==> src/rtl/adder_flag_register.sv <==
// Registered output stage for adderWithStatusFlags: holds Z and {S,ZR,CY,P,V} behind a
// valid/ready handshake, tracks sticky carry/overflow, counts overflows and evaluates condition codes.
module adder_flag_register #(
    parameter int WIDTH = 16,
    parameter int CNT_W = 8
) (
    input  logic             clk,
    input  logic             rst_n,
    input  logic             in_valid,
    output logic             in_ready,
    input  logic [WIDTH-1:0] in_z,
    input  logic             in_s,
    input  logic             in_zr,
    input  logic             in_cy,
    input  logic             in_p,
    input  logic             in_v,
    output logic             out_valid,
    input  logic             out_ready,
    output logic [WIDTH-1:0] out_z,
    output logic [4:0]       out_flags,
    output logic             flag_err,
    input  logic [3:0]       cond_sel,
    output logic             cond_true,
    input  logic             clr_sticky,
    output logic             sticky_cy,
    output logic             sticky_v,
    output logic [CNT_W-1:0] ovf_count
);

    // Handshake: a beat moves when in_valid & in_ready. in_ready is high whenever the
    // output register is empty or is being drained this cycle; there is no skid buffer.

    localparam logic [CNT_W-1:0] CNT_MAX = '1;

    logic             out_valid_q, out_valid_d;
    logic [WIDTH-1:0] z_q, z_d;
    logic [4:0]       flags_q, flags_d;
    logic             err_q, err_d;
    logic             sticky_cy_q, sticky_cy_d;
    logic             sticky_v_q, sticky_v_d;
    logic [CNT_W-1:0] ovf_count_q, ovf_count_d;

    logic accept;
    logic in_err;

    assign in_ready = !out_valid_q || out_ready;
    assign accept   = in_valid && in_ready;

    // Parity flag is odd parity: 1 when Z holds an odd number of ones.
    assign in_err = (in_s != in_z[WIDTH-1]) ||
                    (in_zr != (in_z == '0)) ||
                    (in_p != ^in_z);

    always_comb begin
        out_valid_d = out_valid_q;
        z_d         = z_q;
        flags_d     = flags_q;
        err_d       = err_q;
        if (accept) begin
            out_valid_d = 1'b1;
            z_d         = in_z;
            flags_d     = {in_s, in_zr, in_cy, in_p, in_v};
            err_d       = in_err;
        end else if (out_ready) begin
            out_valid_d = 1'b0;
        end
    end

    // A clear that coincides with an accepted beat restarts from that beat's events.
    always_comb begin
        sticky_cy_d = sticky_cy_q;
        sticky_v_d  = sticky_v_q;
        ovf_count_d = ovf_count_q;
        if (clr_sticky && accept) begin
            sticky_cy_d = in_cy;
            sticky_v_d  = in_v;
            ovf_count_d = CNT_W'(in_v);
        end else if (clr_sticky) begin
            sticky_cy_d = 1'b0;
            sticky_v_d  = 1'b0;
            ovf_count_d = '0;
        end else if (accept) begin
            sticky_cy_d = sticky_cy_q || in_cy;
            sticky_v_d  = sticky_v_q || in_v;
            if (in_v && (ovf_count_q != CNT_MAX)) begin
                ovf_count_d = ovf_count_q + CNT_W'(1);
            end
        end
    end

    always_ff @(posedge clk or negedge rst_n) begin
        if (!rst_n) begin
            out_valid_q <= 1'b0;
            z_q         <= '0;
            flags_q     <= '0;
            err_q       <= 1'b0;
            sticky_cy_q <= 1'b0;
            sticky_v_q  <= 1'b0;
            ovf_count_q <= '0;
        end else begin
            out_valid_q <= out_valid_d;
            z_q         <= z_d;
            flags_q     <= flags_d;
            err_q       <= err_d;
            sticky_cy_q <= sticky_cy_d;
            sticky_v_q  <= sticky_v_d;
            ovf_count_q <= ovf_count_d;
        end
    end

    logic f_s, f_zr, f_cy, f_p, f_v;
    logic cond_raw;

    assign {f_s, f_zr, f_cy, f_p, f_v} = flags_q;

    always_comb begin
        cond_raw = 1'b0;
        case (cond_sel)
            4'h0: cond_raw = f_zr;
            4'h1: cond_raw = !f_zr;
            4'h2: cond_raw = f_cy;
            4'h3: cond_raw = !f_cy;
            4'h4: cond_raw = f_s;
            4'h5: cond_raw = !f_s;
            4'h6: cond_raw = f_v;
            4'h7: cond_raw = !f_v;
            4'h8: cond_raw = f_cy && !f_zr;
            4'h9: cond_raw = !f_cy || f_zr;
            4'hA: cond_raw = (f_s == f_v);
            4'hB: cond_raw = (f_s != f_v);
            4'hC: cond_raw = !f_zr && (f_s == f_v);
            4'hD: cond_raw = f_zr || (f_s != f_v);
            4'hE: cond_raw = f_p;
            default: cond_raw = 1'b1;
        endcase
    end

    assign cond_true = out_valid_q && cond_raw;

    assign out_valid = out_valid_q;
    assign out_z     = z_q;
    assign out_flags = flags_q;
    assign flag_err  = err_q;
    assign sticky_cy = sticky_cy_q;
    assign sticky_v  = sticky_v_q;
    assign ovf_count = ovf_count_q;

endmodule

==> config.mk <==
export PLATFORM = ihp-sg13g2
export DESIGN_NAME = adder_flag_register
export DESIGN_NICKNAME = d
export VERILOG_FILES = /design/src/rtl/adder_flag_register.sv
export SDC_FILE = /design/constraint.sdc
export NUM_CORES = 1
export LEC_CHECK = 0
export ABC_AREA = 1
export BUFFER_PORTS_ARGS = -buffer_cell sg13g2_buf_4
export CORE_MARGIN = 20
export CORE_UTILIZATION = 30
export CTS_CLUSTER_DIAMETER = 100
export DETAILED_ROUTE_END_ITERATION = 16
export GPL_ROUTABILITY_DRIVEN = 0
export MAX_ROUTING_LAYER = Metal4
export SYNTH_ARGS = -nofsm -noshare
export SYNTH_HDL_FRONTEND = slang
export SYNTH_SLANG_ARGS = --single-unit
==> constraint.sdc <==
create_clock -name clk -period 3.35 [get_ports clk]
set_clock_uncertainty 0.05 [all_clocks]
set_input_delay 0.335 -clock clk [delete_from_list [all_inputs] [get_ports clk]]
set_output_delay 0.335 -clock clk [all_outputs]
set_load 0.02 [all_outputs]
==> ihp-sg13g2_excerpts/config.mk <==
# From ihp-sg13g2/config.mk (excerpt)
# The design's config.mk overrides what is set with ?=.
export DONT_USE_CELLS += \
sg13g2_lgcp_1 \
sg13g2_sighold \
sg13g2_slgcp_1 \
sg13g2_dfrbp_2
export IO_PLACER_V ?= Metal2
export IO_PLACER_H ?= Metal3
export MIN_ROUTING_LAYER    ?= Metal2
export MAX_ROUTING_LAYER    ?= Metal5
==> ihp-sg13g2_excerpts/tech.lef <==
# From ihp-sg13g2/lef/sg13g2_tech.lef (excerpt)
LAYER Metal2
  TYPE ROUTING ;
  DIRECTION VERTICAL ;
  PITCH 0.48 ;
  WIDTH 0.20 ;
END Metal2
LAYER Metal3
  TYPE ROUTING ;
  DIRECTION HORIZONTAL ;
  PITCH 0.42 ;
  WIDTH 0.20 ;
END Metal3
LAYER Metal4
  TYPE ROUTING ;
  DIRECTION VERTICAL ;
  PITCH 0.48 ;
  WIDTH 0.20 ;
END Metal4
LAYER Metal5
  TYPE ROUTING ;
  DIRECTION HORIZONTAL ;
  PITCH 0.42 ;
  WIDTH 0.20 ;
END Metal5
# From ihp-sg13g2/lef/sg13g2_stdcell.lef (excerpt)
SITE CoreSite
  CLASS CORE ;
  SIZE 0.48 BY 3.78 ;
END CoreSite
==> ihp-sg13g2_excerpts/setRC.tcl <==
# From ihp-sg13g2/setRC.tcl (excerpt)
# kohm/um and pF/um, for estimates until the routed wires are extracted.
set_layer_rc -layer Metal2 -resistance 2.53519E-03 -capacitance 1.69121E-04
set_layer_rc -layer Metal3 -resistance 1.54329E-03 -capacitance 1.82832E-04
set_layer_rc -layer Metal4 -resistance 6.31424E-04 -capacitance 1.66454E-04
set_layer_rc -layer Metal5 -resistance 6.84051E-04 -capacitance 8.57431E-05
set_wire_rc -signal -resistance 2.07259E-03 -capacitance 1.73072E-04
set_wire_rc -clock -resistance 2.48603E-03 -capacitance 1.44812E-04
==> ihp-sg13g2_excerpts/cells.lib <==
/* Parts of the Liberty data used for synthesis and timing (excerpt, values as in the source). It
   holds, for a selection of cell families, the type with the most total area after synthesis. Some
   cells of the worst setup path after synthesis are included. Delay tables are given for some arcs
   of that path, cut to the rows and columns near its slews and loads. Everything else is left out.
   */
/* ihp-sg13g2/lib/sg13g2_stdcell_typ_1p20V_25C.lib */
library (sg13g2_stdcell_typ_1p20V_25C) {
  delay_model : table_lookup;
  capacitive_load_unit (1,pf);
  leakage_power_unit : "1pW";
  time_unit : "1ns";
  voltage_unit : "1V";
  nom_temperature : 25;
  nom_voltage : 1.2;
  operating_conditions (sg13g2_stdcell_typ_1p20V_25C) {
    process : 1;
    temperature : 25;
    voltage : 1.2;
  }
  lu_table_template (TIMING_DELAY_7x7ds1) {
    variable_1 : input_net_transition;
    variable_2 : total_output_net_capacitance;
  }
  cell (sg13g2_a21oi_1) {
    area : 9.072;
    pin (Y) {
      direction : "output";
      function : "!((A1*A2)+B1)";
      max_capacitance : 0.3;
      timing () {
        related_pin : "A2";
        timing_sense : negative_unate;
        timing_type : combinational;
        cell_rise (TIMING_DELAY_7x7ds1) {
          index_1 ("0.0186, 0.0966");
          index_2 ("0.001, 0.0234");
          values ( \
            "0.0549455, 0.186451", \
            "0.0831245, 0.219637" \
          );
        }
      }
    }
    pin (A1) {
      direction : "input";
      capacitance : 0.00301392;
      rise_capacitance : 0.00298592;
      fall_capacitance : 0.00304192;
    }
    pin (A2) {
      direction : "input";
      capacitance : 0.00304949;
      rise_capacitance : 0.00309582;
      fall_capacitance : 0.00300316;
    }
    pin (B1) {
      direction : "input";
      capacitance : 0.00287829;
      rise_capacitance : 0.0029488;
      fall_capacitance : 0.00280779;
    }
  }
  cell (sg13g2_dfrbpq_1) {
    area : 48.9888;
    cell_leakage_power : 510.516;
    pin (Q) {
      direction : "output";
      function : "IQ";
      max_capacitance : 0.3;
    }
    pin (CLK) {
      direction : "input";
      capacitance : 0.00276968;
      rise_capacitance : 0.00296935;
      fall_capacitance : 0.00253673;
    }
    pin (D) {
      direction : "input";
      capacitance : 0.00141962;
      rise_capacitance : 0.00140953;
      fall_capacitance : 0.00142972;
    }
    pin (RESET_B) {
      direction : "input";
      capacitance : 0.00508666;
      rise_capacitance : 0.00509659;
      fall_capacitance : 0.00507838;
    }
    ff (IQ,IQN) {
      clear : "RESET_B'";
      clocked_on : "CLK";
      next_state : "D";
    }
  }
  cell (sg13g2_inv_1) {
    area : 5.4432;
    pin (Y) {
      direction : "output";
      function : "!(A)";
      max_capacitance : 0.3;
      timing () {
        related_pin : "A";
        timing_sense : negative_unate;
        timing_type : combinational;
        cell_fall (TIMING_DELAY_7x7ds1) {
          index_1 ("0.0186, 0.0966");
          index_2 ("0.001, 0.0234, 0.039");
          values ( \
            "0.0198838, 0.0721482, 0.106608", \
            "0.0396842, 0.11785, 0.155482" \
          );
        }
      }
    }
    pin (A) {
      direction : "input";
      capacitance : 0.00286745;
      rise_capacitance : 0.0029192;
      fall_capacitance : 0.00281571;
    }
  }
  cell (sg13g2_mux2_1) {
    area : 18.144;
    cell_leakage_power : 246.339;
    pin (X) {
      direction : "output";
      function : "(!S*A0)+(S*A1)";
      max_capacitance : 0.3;
    }
    pin (A0) {
      direction : "input";
      capacitance : 0.00278055;
      rise_capacitance : 0.00282301;
      fall_capacitance : 0.00273808;
    }
    pin (A1) {
      direction : "input";
      capacitance : 0.00288461;
      rise_capacitance : 0.0029269;
      fall_capacitance : 0.00284232;
    }
    pin (S) {
      direction : "input";
      capacitance : 0.00505031;
      rise_capacitance : 0.00509659;
      fall_capacitance : 0.00500403;
    }
  }
  cell (sg13g2_nand2_1) {
    area : 7.2576;
    cell_leakage_power : 81.2456;
    pin (Y) {
      direction : "output";
      function : "!(A*B)";
      max_capacitance : 0.3;
      timing () {
        related_pin : "A";
        timing_sense : negative_unate;
        timing_type : combinational;
        cell_fall (TIMING_DELAY_7x7ds1) {
          index_1 ("0.0186, 0.0966");
          index_2 ("0.001, 0.0234");
          values ( \
            "0.0301493, 0.124142", \
            "0.0529312, 0.165599" \
          );
        }
      }
    }
    pin (A) {
      direction : "input";
      capacitance : 0.00288593;
      rise_capacitance : 0.00292764;
      fall_capacitance : 0.00284422;
    }
    pin (B) {
      direction : "input";
      capacitance : 0.00297812;
      rise_capacitance : 0.00309603;
      fall_capacitance : 0.0028602;
    }
  }
  cell (sg13g2_nand3_1) {
    area : 9.072;
    pin (Y) {
      direction : "output";
      function : "!(A*B*C)";
      max_capacitance : 0.3;
      timing () {
        related_pin : "B";
        timing_sense : negative_unate;
        timing_type : combinational;
        cell_rise (TIMING_DELAY_7x7ds1) {
          index_1 ("0.0186, 0.0966, 0.174");
          index_2 ("0.001, 0.0234");
          values ( \
            "0.0295372, 0.0930953", \
            "0.057047, 0.136423", \
            "0.0721303, 0.171405" \
          );
        }
      }
    }
    pin (A) {
      direction : "input";
      capacitance : 0.00287977;
      rise_capacitance : 0.00291574;
      fall_capacitance : 0.0028438;
    }
    pin (B) {
      direction : "input";
      capacitance : 0.00300949;
      rise_capacitance : 0.00311491;
      fall_capacitance : 0.00290407;
    }
    pin (C) {
      direction : "input";
      capacitance : 0.00297917;
      rise_capacitance : 0.00310025;
      fall_capacitance : 0.00285809;
    }
  }
  cell (sg13g2_nand4_1) {
    area : 10.8864;
    pin (Y) {
      direction : "output";
      function : "!(A*B*C*D)";
      max_capacitance : 0.3;
      timing () {
        related_pin : "C";
        timing_sense : negative_unate;
        timing_type : combinational;
        cell_fall (TIMING_DELAY_7x7ds1) {
          index_1 ("0.0186, 0.0966, 0.174");
          index_2 ("0.001, 0.0234");
          values ( \
            "0.0791897, 0.257114", \
            "0.10484, 0.287102", \
            "0.122763, 0.31317" \
          );
        }
      }
    }
    pin (A) {
      direction : "input";
      capacitance : 0.00287103;
      rise_capacitance : 0.00290247;
      fall_capacitance : 0.00283958;
    }
    pin (B) {
      direction : "input";
      capacitance : 0.00301034;
      rise_capacitance : 0.00310698;
      fall_capacitance : 0.00291369;
    }
    pin (C) {
      direction : "input";
      capacitance : 0.00302907;
      rise_capacitance : 0.00313842;
      fall_capacitance : 0.00291972;
    }
    pin (D) {
      direction : "input";
      capacitance : 0.00299934;
      rise_capacitance : 0.00312127;
      fall_capacitance : 0.00287742;
    }
  }
  cell (sg13g2_o21ai_1) {
    area : 9.072;
    pin (Y) {
      direction : "output";
      function : "!((A1+A2)*B1)";
      max_capacitance : 0.3;
      timing () {
        related_pin : "A2";
        timing_sense : negative_unate;
        timing_type : combinational;
        cell_rise (TIMING_DELAY_7x7ds1) {
          index_1 ("0.0186, 0.0966");
          index_2 ("0.001, 0.0234");
          values ( \
            "0.0584838, 0.216364", \
            "0.0878974, 0.251992" \
          );
        }
      }
    }
    pin (A1) {
      direction : "input";
      capacitance : 0.00337155;
      rise_capacitance : 0.00346418;
      fall_capacitance : 0.00327892;
    }
    pin (A2) {
      direction : "input";
      capacitance : 0.0033406;
      rise_capacitance : 0.00352754;
      fall_capacitance : 0.00315366;
    }
    pin (B1) {
      direction : "input";
      capacitance : 0.00320963;
      rise_capacitance : 0.00329962;
      fall_capacitance : 0.00311964;
    }
  }
  cell (sg13g2_xnor2_1) {
    area : 14.5152;
    cell_leakage_power : 194.767;
    pin (Y) {
      direction : "output";
      function : "!(A^B)";
      max_capacitance : 0.3;
    }
    pin (A) {
      direction : "input";
      capacitance : 0.00562179;
      rise_capacitance : 0.00565498;
      fall_capacitance : 0.0055886;
    }
    pin (B) {
      direction : "input";
      capacitance : 0.00508831;
      rise_capacitance : 0.00510961;
      fall_capacitance : 0.00506701;
    }
  }
}
# Cells and area after synthesis, for the excerpt's cell types
# synth_cell_usage
cell_type	count	area_um2
dfrbpq_1	33	1616.6
mux2_1	13	235.9
nand2_1	30	217.7
xnor2_1	10	145.2
inv_1	20	108.9
a21oi_1	11	99.8
nand3_1	11	99.8
o21ai_1	10	90.7
nand4_1	1	10.9
types not in the excerpt (17)	49	504.3
all cells	188	3129.8

# Worst setup path after synthesis, arc by arc
# OpenSTA, ideal clock, no wires.
# synth_launch
path_kind	input to output
input_arrival_ns	0.3350
# synth_arcs
cell_type	pins	edge_in_out	input_slew_ns	load_cap_pF	cell_delay_ns	t_out_ns
inv_1	A to Y	rise to fall	0.0000	0.0119	0.0376	0.3726
o21ai_1	A2 to Y	fall to rise	0.0384	0.0062	0.1033	0.4758
nand4_1	C to Y	rise to fall	0.0998	0.0029	0.1211	0.5970
nand3_1	B to Y	fall to rise	0.0760	0.0029	0.0563	0.6532
nand2_1	A to Y	rise to fall	0.0404	0.0030	0.0454	0.6986
a21oi_1	A2 to Y	fall to rise	0.0339	0.0200	0.1728	0.8715
# synth_path_end
t_arrival_ns	0.8715
required_time_ns	2.9650
path_slack_ns	2.0935

==> results.py <==
metrics = {
    "outcome": {
        "status": "complete, no violations",
    },
    "clock_tree": {
        "tritoncts": "done",
        "htreeDepth": 3,
        "clock_latency_ps": 220,
        "cts.repair.resized": 0,
        "cts_root_buf": "buf_4",
        "cts_sinks": 33,
        "numCtsBuffers": 9,
        "postCtsSetupBuffers": 0,
        "hold_buffers": 0,
        "clk_path_buf_depth": 2,
        "clk_pin_slew_ps": 40,
    },
    "critical_path": {
        "path_delay_family": "simple AND/OR/NAND/NOR gates",
        "crit_required_ps": 2960,
        "path_common_cell": "nand3_1",
        "worstPathMaxFanout": 4,
        "end_kind": "primary output",
        "cp-start-kind": "flop",
        "path_class": "flop to primary output",
        "arrival_ps": 1180,
        "cp_slowest_cell": "dfrbpq_1",
        "crit_chain": "xor2_1, nand3_1, nand3_1, nand2_1, nand3_1, nand2_1, a21oi_1, buf_4",
        "cpPeakStageDelay_ps": 230,
        "cp_num_buf_inv": 1,
    },
    "layout": {
        "nNetsFinal": 299,
        "final_util_pct": 42.7,
        "nFillCells": 655,
        "finalInstanceArea_um2": 4270,
        "layout.cells.non_filler": 274,
        "area_growth_pct": 36.3,
        "drive_above_1_share_pct": 31.4,
        "num_antenna_cells": 0,
    },
    "yosys": {
        "yosys_most_used_dff": "dfrbpq_1",
        "ys_warn_count": 1,
        "ys_seq_elements": 33,
        "syn_area_um2": 3130,
        "synth_nets": 218,
        "syn_inst": 188,
        "ys_types": 26,
        "syn_avg_cell_area_um2": 16.6,
        "yosysTopAreaCell": "dfrbpq_1",
        "ys_seq_area_share_pct": 51.7,
        "synth_top_area_share_pct": 51.7,
        "synth_area_leaders": "dfrbpq_1 (52%), mux2_1 (7.5%), nand2_1 (7.0%)",
    },
    "job": {
        "drv_cap": 0,
    },
    "sta": {
        "fin_setup_tns_ps": 0,
        "fin_ws_ps": 1790,
        "slew_headroom_pct": 90.8,
        "fin_crit_ps": 1560,
        "finalMaxSlewViolations": 0,
        "hold_viol": 0,
        "worstMarginPinSlew_ps": 230,
        "hold_ws_ps": 214,
        "fin_crit_sh_pct": 46.6,
        "setup_violations": 0,
        "drv_fanout": 0,
        "rsz0062_at_grt": "false",
        "clock.fmax_ghz": 0.641,
    },
    "die": {
        "die_area_um2": 20200,
        "start_util_pct": 31.3,
        "tap_cells": 0,
        "core_um2": 10000,
        "chipHeight_um": 142,
        "die_w_um": 142,
        "io_pins": 65,
        "std_cell_rows": 26,
    },
    "placed_design": {
        "io_buffers": 64,
        "place_hpwl_um": 5630,
        "dp_slack_ps": 1900,
        "post-place-cells": 258,
        "placed_area_um2": 4100,
    },
    "pwr": {
        "ir_worst_vdd_mv": 5.34,
        "p_total_mw": 1.00,
        "p_per_area_nw_per_um2": 234,
        "p_leak_nw": 379,
    },
    "drt": {
        "wire_per_inst_um": 24.6,
        "drt_iter0_drc": 58,
        "final_antenna_net_count": 0,
        "via_per_inst": 5.23,
        "drc": 0,
        "wirelength_um": 6750,
        "via_count": 1433,
        "first_pass_iters": 4,
    },
    "global_routing": {
        "grt_pass1_wl_um": 10600,
        "grt_pass1_vias": 1646,
        "grt_max_degree": 9,
        "track_usage_pct": 6.80,
        "grt_overflow": 0,
        "antenna_found_initial": 0,
    },
    "worst_hold_path": {
        "holdCritPathClass": "primary input to flop",
    },
}
[path summary, 6_finish.rpt]
path,start,end,slack [ps],depth (start not counted)
max in group asynchronous,rst_n,flag_err,2340,4
min in group asynchronous,rst_n,out_flags[0],250,1
hold reg to reg,out_z[11],out_z[11],240,2
setup reg to reg,ovf_count[0],ovf_count[2],2080,8
setup / recovery,out_flags[0],cond_true,1790,8
hold / removal,clr_sticky,ovf_count[7],210,2
[cells in the mapped netlist (all sizes together), types with 2 or more instances]
cell and count:
a21o 2, nand2b 7, a22oi 2, nand3 11, nand2 32, dfrbpq 33, mux2 13, nor2b 4
o21ai 10, a21oi 13, nor2 16, nor3 4, inv 21, nor4 2, xnor2 10, buf 3
xor2 4
[routing by layer]
metal   wire length, um  track usage (%)  vias up
Metal5                0                -        -
Metal4               31                0        0
Metal3             2860             7.50        8
Metal2             3850             12.7      616
Metal1                -                -      809
[kinds of logic (layout without fill, tap and decap cells)]
| logic type | Yosys count | in the layout | synth area share (%) |
|---|---|---|---|
| mux | 13 | 13 | 7.54 |
| flops | 33 | 33 | 51.7 |
| simple gates | 77 | 77 | 21.2 |
| compound gates | 27 | 27 | 8.52 |
| xor+xnor | 14 | 14 | 6.49 |
| buf+inv | 24 | 110 | 4.64 |
[registers in the layout, summed over array words and instances (netlist names)]
name,flops
flag_err,1
out_flags,5
out_valid,1
out_z,16
ovf_count,8
sticky_cy,1
sticky_v,1
[cell usage in the layout (no fill, tap or decap)]
master / count
a22oi_1: 2
nand2b_2: 1
inv_4: 1
buf_4: 73
nand3_1: 11
nand2b_1: 6
nor4_1: 2
inv_1: 27
nor3_1: 2
mux2_1: 13
dfrbpq_1: 33
nor2b_1: 2
a21o_1: 2
o21ai_1: 10
nor2b_2: 2
buf_1: 9
nand2_2: 2
a21oi_1: 11
xor2_1: 4
nor2_2: 3
nor3_2: 2
nand4_1: 1
nor2_1: 13
nand2_1: 30
a21oi_2: 2
xnor2_1: 10
[worst register-to-register path: stages, from the launching register on]
cell and delay [ps]:
dfrbpq_1 240, nand3_1 140, nor2b_2 110, nand3_1 130
nor2_2 90, a21oi_2 160, inv_4 60, nor2_1 70
nor3_2 110
[where the power goes]
| part | switching [mW] | internal (mW) |
|---|---|---|
| logic | 0.0928 | 0.105 |
| clock network | 0.0987 | 0.105 |
| registers | 0.0189 | 0.580 |
[layout make-up]
type / count / area (um2) / share of cell area [%]
sequential: 33 / 1620 / 37.9
clock inverter: 7 / 38.1 / 0.893
inverter: 21 / 120 / 2.81
multi-input combinational: 131 / 1370 / 32.1
clock buffer: 9 / 131 / 3.06
timing repair buffer: 73 / 994 / 23.3
Note: power is estimated with default switching activity, not from simulation.
